$ cat src/rtl/wb_master_ctrl.sv
// wb_master_ctrl: registered Wishbone classic single-transfer master with timeout
module wb_master_ctrl #(
    parameter int DATA_W  = 8,
    parameter int ADDR_W  = 16,
    parameter int SEL_W   = DATA_W / 8,
    parameter int TIMEOUT = 15,
    parameter int CNT_W   = $clog2(TIMEOUT + 1)
) (
    input  logic              clk_i,
    input  logic              rst_i,
    input  logic              cpu_rd,
    input  logic              cpu_wr,
    input  logic [ADDR_W-1:0] cpu_dir,
    input  logic [DATA_W-1:0] cpu_data_i,
    input  logic [SEL_W-1:0]  cpu_sel,
    output logic [DATA_W-1:0] cpu_data_o,
    output logic              cpu_busy,
    output logic              cpu_done,
    output logic              cpu_err,
    output logic              cpu_tmo,
    input  logic              ack_i,
    input  logic              err_i,
    input  logic [DATA_W-1:0] dat_i,
    output logic [DATA_W-1:0] dat_o,
    output logic [ADDR_W-1:0] adr_o,
    output logic [SEL_W-1:0]  sel_o,
    output logic              we_o,
    output logic              stb_o,
    output logic              cyc_o
);
    typedef enum logic {IDLE, BUS} state_t;

    state_t           state_q;
    logic [CNT_W-1:0] cnt_q;
    logic             term, tmo;

    assign tmo  = !ack_i && !err_i && (cnt_q == CNT_W'(TIMEOUT));
    assign term = ack_i || err_i || tmo;

    // Transfer FSM: latch request in IDLE, hold the bus cycle until ACK/ERR/timeout
    always_ff @(posedge clk_i) begin
        if (rst_i) begin
            state_q    <= IDLE;
            cnt_q      <= '0;
            cyc_o      <= 1'b0;
            stb_o      <= 1'b0;
            we_o       <= 1'b0;
            adr_o      <= '0;
            dat_o      <= '0;
            sel_o      <= '0;
            cpu_data_o <= '0;
            cpu_busy   <= 1'b0;
            cpu_done   <= 1'b0;
            cpu_err    <= 1'b0;
            cpu_tmo    <= 1'b0;
        end else begin
            cpu_done <= 1'b0;
            cpu_err  <= 1'b0;
            cpu_tmo  <= 1'b0;
            if (state_q == IDLE) begin
                if (cpu_rd ^ cpu_wr) begin
                    state_q  <= BUS;
                    cnt_q    <= '0;
                    adr_o    <= cpu_dir;
                    dat_o    <= cpu_data_i;
                    sel_o    <= cpu_sel;
                    we_o     <= cpu_wr;
                    cyc_o    <= 1'b1;
                    stb_o    <= 1'b1;
                    cpu_busy <= 1'b1;
                end else if (cpu_rd && cpu_wr) begin
                    cpu_done <= 1'b1;
                    cpu_err  <= 1'b1;
                end
            end else if (term) begin
                state_q  <= IDLE;
                cyc_o    <= 1'b0;
                stb_o    <= 1'b0;
                cpu_busy <= 1'b0;
                cpu_done <= 1'b1;
                cpu_err  <= err_i || tmo;
                cpu_tmo  <= tmo;
                if (ack_i && !err_i && !we_o) cpu_data_o <= dat_i;
            end else begin
                cnt_q <= cnt_q + 1'b1;
            end
        end
    end
endmodule

$ cat config.mk
export PLATFORM = asap7
export DESIGN_NAME = wb_master_ctrl
export DESIGN_NICKNAME = d
export VERILOG_FILES = /design/src/rtl/wb_master_ctrl.sv
export SDC_FILE = /design/constraint.sdc
export NUM_CORES = 1
export LEC_CHECK = 0
export CORE_AREA = 0.5 0.5 10.8 11
export CORNER = WC
export CTS_BUF_LIST = BUFx4_ASAP7_75t_R
export CTS_CLUSTER_DIAMETER = 30
export DETAILED_ROUTE_END_ITERATION = 6
export DIE_AREA = 0 0 11.3 11.5
export DONT_BUFFER_PORTS = 1
export SYNTH_ARGS = -nofsm -noshare
export SYNTH_HDL_FRONTEND = slang
export SYNTH_SLANG_ARGS = --single-unit
$ cat constraint.sdc
# times in ps, capacitances in fF
create_clock -name clk_i -period 295 [get_ports clk_i]
set_input_delay 59 -clock clk_i [delete_from_list [all_inputs] [get_ports clk_i]]
set_output_delay 59 -clock clk_i [all_outputs]
set_load 1 [all_outputs]
# After elaboration in Yosys (flattened, before gate mapping)
# Cells that the tools add are included.
[word_totals] elab_cells=50 register_bits=43 inputBits=39
[op_classes] bitwise=3 reduce_logical=17 eq_ne=3 n_addsub=1 mux=15
[ops] cell="$mux W1" count=12
[ops] cell="$mux W4" count=3
[ops] cell="$reduce_and A2 Y1" count=3
[ops] cell="$logic_and A1 B1 Y1" count=5
[ops] cell="$add A4 B1 Y4 const B" count=1
[ops] cell="$eq A4 B4 Y1 const B" count=1
[ops] cell="$logic_not A1 Y1" count=3
[ops] cell="$logic_or A1 B1 Y1" count=3
[ops] cell="$reduce_and A3 Y1" count=1
[ops] cell="$reduce_or A3 Y1" count=1
[ops] cell="$ne A2 B1 Y1 const B" count=1
[ops] cell="$ne A2 B2 Y1 const B" count=1
[ops] cell="$not A1 Y1" count=2
[ops] cell="$reduce_bool A2 Y1" count=1
[ops] cell="$xor A1 B1 Y1" count=1

# Depth between registers and ports, before layout
# Gate-level depths: netlist of the first run.
[logic_depth] depth_word=6 ltp_mapped=7 mapped_depth_nobuf=4

# Worst setup path after synthesis of the first run
# No wires, ideal clock.
[synth_timing] path_type="reg2reg" startpoint="register state_q" endpoint="register cpu_data_o[4]" path_slack_ps=-41.8 n_path_buf=4 required_ps=268.2 stages_incl_launch_ff=8 synth_period_minus_slack_ps=336.8 arrival_ps=309.9 path_cell_list="DFFHQNx1 > BUFx6f > OR4x1 > BUFx6f > BUFx12f > NAND2x1 > OA211x2 > BUFx6f"
[synth_between] elab_chain_len=1
[synth_lines] item="start: declaration" line="33" rtl="state_t state_q;"
[synth_lines] item="start signal: assignment" line="43" rtl="state_q <= IDLE;"
[synth_lines] item="start signal: assignment" line="62" rtl="state_q <= BUS;"
[synth_lines] item="start signal: assignment" line="76" rtl="state_q <= IDLE;"
[synth_lines] item="$reduce_and A3 Y1 (no line)"
[synth_lines] item="end signal: assignment" line="83" rtl="if (ack_i && !err_i && !we_o) cpu_data_o <= dat_i;"
[synth_lines] item="end: declaration" line="16" rtl="output logic [DATA_W-1:0] cpu_data_o,"
# Every way passes these cells.
# A chain may end at the register's enable or synchronous reset.

# Worst setup path after layout of the first run
[layout_timing] startpoint="register cnt_q[1]" endpoint="register cnt_q[2]"
[layout_between] elab_chain_len=5 word_cells_on_any_way=8
[layout_lines] item="start: declaration" line="34" rtl="logic [CNT_W-1:0] cnt_q;"
[layout_lines] item="start signal: assignment" line="85" rtl="cnt_q <= cnt_q + 1'b1;"
[layout_lines] item="branches (longest 5 deep; another with $add A4 B1 Y4)"
# Several ways; the timed one is not identified. The select of a mux whose other input is x is not followed.

==> results.yml, run 1 <==
run_status:
  status: "complete, but fails checks"
  violations: "negative setup slack"
finish:
  final_nets: 291
  drive_gt1_frac: 0.423
  synthToLayoutAreaGrowth_pct: 4.26
  design_area_um2: 32.5
  fillers: 470
  antenna_cells: 0
clock_tree:
  path_clk_slew_ps: 38
  ctsLongestPathBuffers: 2
  cts_tree: "done"
  cts-root-buf: "BUFx4"
  clkLatencyLatePin_ps: 81
  cts_buffers: 5
  htree_levels: 2
  clock-sinks: 43
setup_path:
  cpMaxStageDelayCell: "DFFHQNx1"
  r2r-end: "cnt_q[2]$_SDFFE_PP0P_"
  critPathKind: "reg -> reg"
  cp-endpoint: "cnt_q[2]$_SDFFE_PP0P_"
  path_buf_inv: 0
  critPathLaunchType: "flop"
  regToRegStartpoint: "cnt_q[1]$_SDFFE_PP0P_"
  cp_slowest_stage_delay_ps: 92
  reg2reg_depth: 4
  worst-path-stages: 4
  arrival_ps: 359
  setup.worst_path.start: "cnt_q[1]$_SDFFE_PP0P_"
  rrSetupSlack_ps: -2
  crit_path_cell_trace: "OR4x1 > NAND2x2 > OR3x1 > AND4x1"
  critPathTopFamily: "simple AND/OR/NAND/NOR gates"
  cp-end-kind: "flop"
  cp_max_fo: 4
  worst-endpoint-required_ps: 357
place:
  dpl_cell_area_um2: 28.9
  gp_congestion: 0.503
  port_buffers: 0
  dp_hpwl_um: 393
floorplan:
  die_w_um: 11.3
  ios: 79
  rows: 38
  die_h_um: 11.5
  initial_utilization: 0.296
  core_um2: 105
  dieArea_um2: 130
timing:
  worst_pin_slew_ps: 91.7
  setup_viol: 1
  fin_ws_ps: -2.07
  hold_viol_final: 0
  rsz0062_at_grt: "true"
  finalMaxSlewViolations: 0
  layout_min_cycle_time_ps: 297
  maxSlewHeadroom: 0.713
  fmax_ghz: 3.37
  finClkSkew_ps: 4.44
  post-route-period-util: 1.01
  tns_ps: -2.07
yosys:
  syn_area_um2: 31.2
  avgSynthCellArea_um2: 0.130
  netlist.area_leader.share: 0.402
  synth_most_common_cell: "INVx1"
  synth_fp_nets: 279
  synth.yosys.seq_area_share: 0.402
  synth_ff_type: "DFFHQNx1"
  syn_inst: 240
  yosysWarnings: 1
  synth_async_sr_flop_share: 0
  synth-seq-cells: 43
  synth_commonest_cells: "44 x INVx1, 43 x DFFHQNx1, 34 x OA211x2"
  synth_top_cell_by_area: "DFFHQNx1"
  synth_area_leaders: "DFFHQNx1 40%, BUFx6f 14%, OA211x2 13%"
  synth.distinct_cells: 25
pwr:
  peakVddDrop_uv: 2150
  leakagePower_nw: 364
  power_per_cell_area_mw_per_mm2: 9050
global_route:
  gr-usage-all-layers: 0.0527
  overflow: 0
  grt_pass1_wl_um: 860
  grt_max_degree: 22
  grt_pass1_vias: 1940
min_path:
  min_from: "err_i"
  hp-class: "in -> reg"
  whs_path_depth: 3
route:
  drc_errors: 0
  dr.first_iter.drc_count: 25
  num_vias: 1945
  wl_per_cell_um: 1.68
  vias_per_cell: 5.91
  drt_pre_antenna_iters: 4
  wirelength_um: 552
  postRouteAntennaNets: 0
run:
  max-cap-violations: 0
metal layers:
layer,vias to the layer above,wire (um),GRT usage
M4,51,52,0.0212
M7,-,0,0
M1,770,-,-
M2,993,212,0.113
M6,0,0,0
M3,131,261,0.105
M5,0,26,0.0193
timing repair:
action                                 in CTS  in global routing
pin swaps                                   0                  5
setup buffers                               0                  0
hold buffers                               36                  0
endpoints found under the hold margin      39                  0
resized for setup                           1                  3
setup endpoints to repair                  16                 16
tightest hold or removal path, cell delays in order:
cell   delay, ps
BUFx2         20
OR4x1         22
INVx1         10
layout make-up:
cell class,count,area [um2],area share
flip-flops and latches,43,12.6,0.386
multi-input cells,101,10.6,0.325
repair buffers,56,4.45,0.137
well taps,76,2.22,0.0682
inverters,45,1.98,0.0610
clock buffers,6,0.612,0.0188
clock inverters,2,0.117,0.00359
cell usage in the layout, fill, tap and decap left out:
master    netlist  layout
AND2x2          2       2
AND3x1          2       2
AND4x1          2       2
AO21x1         29      29
AO221x1         2       2
AOI211x1        1       1
AOI21x1         1       1
BUFx2          16      49
BUFx3           1       2
BUFx4           0       6
BUFx4f          2       1
BUFx6f         31       4
DFFHQNx1       43      42
DFFHQNx2        0       1
INVx1          44      44
INVx2           1       3
NAND2x1        11      10
NAND2x2         1       2
NOR2x1          7       7
NOR3x2          0       1
OA211x2        34      34
OAI21x1         1       1
OR2x2           1       1
OR3x1           1       1
OR4x1           4       4
XOR2x2          1       1
logic make-up after synthesis:
family / after synthesis / share of synthesized area
buf+inv: 96 / 0.265
flops: 43 / 0.402
xor+xnor: 1 / 0.00514
simple gates: 32 / 0.0968
compound gates: 68 / 0.231
report_power, final:
| group | total [mW] | internal (mW) | leakage (nW) | switching, mW |
|---|---|---|---|---|
| Combinational | 0.0648 | 0.0339 | 234 | 0.0306 |
| Clock | 0.0736 | 0.0301 | 11.3 | 0.0435 |
| Sequential | 0.156 | 0.152 | 118 | 0.00372 |
metrics by stage:
step	total power, mW	utilization	hold WS (ps)	cells	worst slack [ps]
finish	0.294	0.309	4.40	329	-2.07
global route	0.304	0.309	2.08	329	-11.8
CTS	0.297	0.307	1.74	329	-6.46
detailed placement	0.219	0.275	53.9	285	-2.77
global placement	0.219	0.275	54.0	285	-0.945
floorplan	0.235	-	70.8	240	-41.6
flip-flops by register name (all words and copies together) (netlist names):
signal / count
cpu_tmo: 1
cpu_data_o: 8
adr_o: 16
we_o: 1
state_q: 1
cyc_o: 1
cpu_err: 1
dat_o: 8
sel_o: 1
cnt_q: 4
cpu_done: 1
worst min-delay path by stage:
stage	endpoint
CTS	state_q$_SDFF_PP0_
global route	state_q$_SDFF_PP0_
finish	cpu_tmo$_SDFF_PP0_
floorplan	cpu_tmo$_SDFF_PP0_
global placement	cnt_q[3]$_SDFFE_PP0P_
detailed placement	cnt_q[3]$_SDFFE_PP0P_
Note: power is estimated with default switching activity, not from simulation.
==> inputs of run 2 (changes only) <==
Settings changed: ABC_AREA from default to 1, BUFFER_PORTS_ARGS from default to -buffer_cell BUFx2_ASAP7_75t_R, CORE_AREA 0.5 0.5 10.8 11 to 0.5 0.5 11.8 12, DIE_AREA 0 0 11.3 11.5 to 0 0 12.3 12.5, DONT_BUFFER_PORTS 1 to default.
==> run 2 against run 1 <==
Against the previous run:
- the run now ends clean
- hold slack worse by 0.95 ps
- maximum frequency is 3.7% higher
- synthesized area is 8.3% lower
- combinational power is 14% higher
- final area is 21% higher
- critical path type unchanged
- largest cell class unchanged
- largest power group unchanged
- highest routed layer unchanged
==> results.yml, run 2 <==
yosys:
  synth_async_sr_flop_share: 0
  netlist.area_leader.share: 0.439
  yosysWarnings: 1
  synth-seq-cells: 43
  synth_ff_type: "DFFHQNx1"
  synth.distinct_cells: 21
  synth_top_cell_by_area: "DFFHQNx1"
  syn_area_um2: 28.6
  syn_inst: 241
  synth_fp_nets: 280
  synth.yosys.seq_area_share: 0.439
  synth_most_common_cell: "INVx1"
  avgSynthCellArea_um2: 0.119
  synth_commonest_cells: "80 x INVx1, 43 x AOI21x1, 43 x DFFHQNx1"
  synth_area_leaders: "DFFHQNx1 44%, AOI21x1 18%, INVx1 12%"
place:
  gp_congestion: 0.507
  dpl_cell_area_um2: 36.7
  port_buffers: 78
  dp_hpwl_um: 418
clock_tree:
  cts_tree: "done"
  htree_levels: 2
  cts-root-buf: "BUFx4"
  cts_buffers: 5
  path_clk_slew_ps: 34
  clkLatencyLatePin_ps: 82
  ctsLongestPathBuffers: 2
  clock-sinks: 43
route:
  drc_errors: 0
  routed.top_layer: "M5"
  dr.first_iter.drc_count: 21
  wl_per_cell_um: 1.25
  route.m4.wl_um: 55
  wl_m3_um: 231
  drt_pre_antenna_iters: 2
  vias_per_cell: 4.91
  wirelength_um: 544
  postRouteAntennaNets: 0
  num_vias: 2136
  drt-m2-wl_um: 237
run:
  max-cap-violations: 0
setup_path:
  worst-endpoint-required_ps: 359
  critPathKind: "reg -> reg"
  cp_max_fo: 16
  critPathLaunchType: "flop"
  arrival_ps: 351
  cp-end-kind: "flop"
finish:
  largestRegisters: "adr_o x16, cpu_data_o x8, dat_o x8"
  finish.utilization: 0.308
  layout_common_cells: "108 x BUFx2, 79 x INVx1, 43 x AOI21x1, 43 x DFFHQNx1, 27 x AO21x1"
  fillers: 583
  final_nets: 391
  drive_gt1_frac: 0.399
  synthToLayoutAreaGrowth_pct: 37.5
  largest_reg_flops: 16
  regMostFlops: "adr_o"
  seqCellArea_um2: 12.5
  multi_input_area_um2: 10.8
  antenna_cells: 0
  design_area_um2: 39.3
  layout_commonest_cell: "BUFx2"
min_path:
  hp-class: "in -> reg"
global_route:
  overflow: 0
  grt_pass1_wl_um: 899
  grt_pass1_vias: 2129
  gr-usage-all-layers: 0.0468
  grt_max_degree: 20
timing:
  post-route-period-util: 0.971
  setup_viol: 0
  maxSlewHeadroom: 0.791
  fmax_ghz: 3.49
  finClkSkew_ps: 4.53
  layout_min_cycle_time_ps: 286
  rsz0062_at_grt: "true"
  hold_viol_final: 0
  worst_pin_slew_ps: 66.9
  whs_ps: 3.44
  finalMaxSlewViolations: 0
floorplan:
  die_w_um: 12.3
  initial_utilization: 0.224
  ios: 79
  rows: 42
  dieArea_um2: 154
  die_h_um: 12.5
  core_um2: 127
pwr:
  p_comb_frac: 0.249
  power_mw: 0.298
  leakagePower_nw: 455
  p_sw_mw: 0.0817
  seqPwrFrac: 0.519
  switching_share: 0.274
  pwr-share-clk: 0.232
  p_int_mw: 0.216
  peakVddDrop_uv: 2600
  power_per_cell_area_mw_per_mm2: 7590
run_status:
  status: "completed"
run 2: power groups by stage:
stage / logic (mW) / registers [mW] / clock network [mW]
2_1_floorplan: 0.0480 / 0.159 / 0
3_3_place_gp: 0.0687 / 0.160 / 0
3_5_place_dp: 0.0695 / 0.160 / 0
4_1_cts: 0.0732 / 0.155 / 0.0726
5_1_grt: 0.0790 / 0.155 / 0.0770
6_report: 0.0741 / 0.155 / 0.0692
run 2: through the flow:
stage	instances	setup WS (ps)	TNS [ps]
after global placement	404	4.35	0
after floorplan	241	-20.9	-475
after global routing	435	-2.20	-8.70
after detailed placement	404	1.13	0
final	435	8.63	0
after CTS	430	0.643	0
run 2: timing repair:
item | in CTS | in global routing
endpoints found under the setup margin | 3 | 6
gates resized for setup | 1 | 2
setup buffers | 0 | 2
endpoints found under the hold margin | 20 | 3
hold buffers | 20 | 3
pin swaps | 0 | 0
run 2: path summary, 6_finish.rpt:
check,endpoint,slack [ps],depth (start not counted),startpoint
hold reg to reg,cnt_q[3]$_SDFFE_PP0P_,80,1,cnt_q[3]$_SDFFE_PP0P_
hold / removal,dat_o[3]$_SDFFE_PP0P_,3,3,cpu_data_i[3]
setup reg to reg,cpu_data_o[5]$_SDFFE_PP0P_,9,5,state_q$_SDFF_PP0_
setup / recovery,cpu_data_o[5]$_SDFFE_PP0P_,9,5,state_q$_SDFF_PP0_
run 2: cells by family after synthesis:
kind of cell / Yosys count / synth area share
AO/OA/AOI/OAI: 87 / 0.324
AND/OR/NAND/NOR: 16 / 0.0541
buffers and inverters: 95 / 0.183
flip-flops: 43 / 0.439
run 2: area by class of cell:
| type | count | area share |
|---|---|---|
| repair buffers | 117 | 0.235 |
| inverters | 82 | 0.0928 |
| well taps | 84 | 0.0623 |
| clock buffers | 6 | 0.0156 |
| multi-input cells | 103 | 0.275 |
| flip-flops and latches | 43 | 0.319 |
run 2: per-layer routing:
metal	global-route usage	vias up
M4	0.0249	36
M2	0.0996	1042
M7	0	-
M3	0.0856	119
M6	0	0
M1	-	939
M5	0.0200	0
run 2: critical path: stages, from the launching register on:
cell and delay, ps:
DFFHQNx1 90, BUFx6f 38, INVx2 11, AND4x1 49, BUFx6f 40, OA21x2 38
==> inputs of run 3 (changes only) <==
Settings changed: CORE_AREA 0.5 0.5 11.8 12 to 1 1 12.3 12.5, DIE_AREA 0 0 12.3 12.5 to 0 0 13.3 13.5, GPL_ROUTABILITY_DRIVEN from default to 0.
==> run 3 against run 2 <==
Against the previous run:
- hold slack worse by 1.2 ps
- global-route usage down 0.53 points
- setup slack worse by 2.4 ps
- clock power is essentially flat
- sequential share of layout area about the same
- critical endpoint is now cpu_data_o[1]$_SDFFE_PP0P_
- largest power group unchanged
- highest routed layer unchanged
==> results.yml, run 3 (synthesis results as in run 2) <==
min_path:
  whs_path_depth: 3
  holdPathEnd: "adr_o[3]$_SDFFE_PP0P_"
  hp-class: "in -> reg"
  min_from: "cpu_dir[3]"
timing:
  maxSlewHeadroom: 0.778
  layout_min_cycle_time_ps: 289
  setup_viol: 0
  tns_ps: 0
  finalMaxSlewViolations: 0
  rsz0062_at_grt: "true"
  fmax_ghz: 3.46
  post-route-period-util: 0.979
  hold_viol_final: 0
  worst_pin_slew_ps: 71.0
  finClkSkew_ps: 5.72
pwr:
  power_per_cell_area_mw_per_mm2: 7590
  power_mw: 0.298
  peakVddDrop_uv: 2710
  leakagePower_nw: 458
setup_path:
  r2r-end: "cpu_data_o[1]$_SDFFE_PP0P_"
  cp_max_fo: 8
  cpMaxStageDelayCell: "DFFHQNx1"
  critPathLaunchType: "flop"
  worst-endpoint-required_ps: 374
  cp-end-kind: "flop"
  crit_path_cell_trace: "BUFx6f > INVx2 > AND4x2 > BUFx6f > AOI21x1 > OA21x2"
  critPathKind: "reg -> reg"
  arrival_ps: 368
  cp_slowest_stage_delay_ps: 92
  regToRegStartpoint: "state_q$_SDFF_PP0_"
  cpMostUsedCell: "BUFx6f"
  rrSetupSlack_ps: 6
  reg2reg_depth: 6
floorplan:
  ios: 79
  core_um2: 127
  die_w_um: 13.3
  die_h_um: 13.5
  rows: 42
  initial_utilization: 0.224
  dieArea_um2: 180
finish:
  regMostFlops: "adr_o"
  finish.utilization: 0.308
  synthToLayoutAreaGrowth_pct: 37.4
  design_area_um2: 39.3
  drive_gt1_frac: 0.406
  final_cells: 436
  largestRegisters: "adr_o x16, cpu_data_o x8, dat_o x8"
  antenna_cells: 0
  final_nets: 390
  layout_commonest_cell: "BUFx2"
  layout_common_cells: "105 x BUFx2, 79 x INVx1, 43 x AOI21x1, 43 x DFFHQNx1, 27 x AO21x1"
  fillers: 600
  largest_reg_flops: 16
clock_tree:
  htree_levels: 2
  clkLatencyLatePin_ps: 82
  ctsLongestPathBuffers: 2
  clock-sinks: 43
  path_clk_slew_ps: 39
  cts_buffers: 5
  cts-root-buf: "BUFx4"
  cts_tree: "done"
place:
  placedCellCount: 404
  port_buffers: 78
  dpl_cell_area_um2: 36.7
  dp_hpwl_um: 450
route:
  drc_errors: 0
  dr.first_iter.drc_count: 50
  wirelength_um: 586
  num_vias: 2170
  drt_pre_antenna_iters: 2
  vias_per_cell: 4.98
  postRouteAntennaNets: 0
  wl_per_cell_um: 1.34
global_route:
  grt_max_degree: 25
  overflow: 0
  grt_pass1_wl_um: 978
  grt_pass1_vias: 2297
  gr-usage-all-layers: 0.0415
run_status:
  status: "completed"
run:
  max-cap-violations: 0
run 3: cell types whose count changed in the layout (fill, tap and decap cells not counted), sizes merged:
cell,change
INV,+3
BUF,-2
run 3: cell type report:
class	instances	area, um2	area share
tap	84	2.45	0.0624
clock buffer	5	0.510	0.0130
clock inverter	3	0.175	0.00445
timing repair buffer	116	9.08	0.231
multi-input combinational	103	10.9	0.277
inverter	82	3.65	0.0928
sequential	43	12.5	0.319
run 3: critical path, delay by kind of cell (launching register included):
kind / cells / cell delay, ps
DFF: 1 / 92
buffers and inverters: 3 / 88
and+or+nand+nor: 1 / 58
AOI/OAI and AO/OA: 2 / 45
run 3: how the worst max path moves through the flow:
stage                          start                         end  slack (ps)  cells after the start
2_1_floorplan     state_q$_SDFF_PP0_      adr_o[10]$_SDFFE_PP0P_         -21                      6
3_3_place_gp      state_q$_SDFF_PP0_  cpu_data_o[1]$_SDFFE_PP0P_           6                      5
3_5_place_dp                  cpu_wr       cnt_q[0]$_SDFFE_PP0P_           4                      7
4_1_cts           state_q$_SDFF_PP0_  cpu_data_o[0]$_SDFFE_PP0P_           2                      5
5_1_grt        adr_o[7]$_SDFFE_PP0P_                    adr_o[7]        -0.7                      2
6_report          state_q$_SDFF_PP0_  cpu_data_o[1]$_SDFFE_PP0P_           6                      6
run 3: timing repair:
item,CTS,global route
cloned,0,1
hold buffers,14,3
setup buffers,0,6
gates resized for setup,1,7
setup endpoints to repair,3,20
pin swaps,0,1
endpoints found under the hold margin,14,3
run 3: routing by layer:
layer,GRT usage,vias up,routed length [um]
M2,0.0931,1071,255
M5,0.0151,0,24
M7,0,-,0
M3,0.0727,124,245
M1,-,939,-
M6,0,0,0
M4,0.0240,36,59
run 3: metrics by stage:
stage | setup slack [ps] | hold WS, ps
floorplan | -20.9 | 65.8
global placement | 5.87 | 80.4
detailed placement | 4.33 | 80.2
CTS | 2.18 | 0.267
global route | -0.714 | 0.0662
finish | 6.25 | 2.24
run 3: report_power, final:
part,total (mW),switching (mW),leakage (nW),internal (mW)
combinational,0.0737,0.0360,329,0.0374
clock,0.0695,0.0434,10.4,0.0261
sequential,0.155,0.00551,118,0.149
total,0.298,0.0849,458,0.213
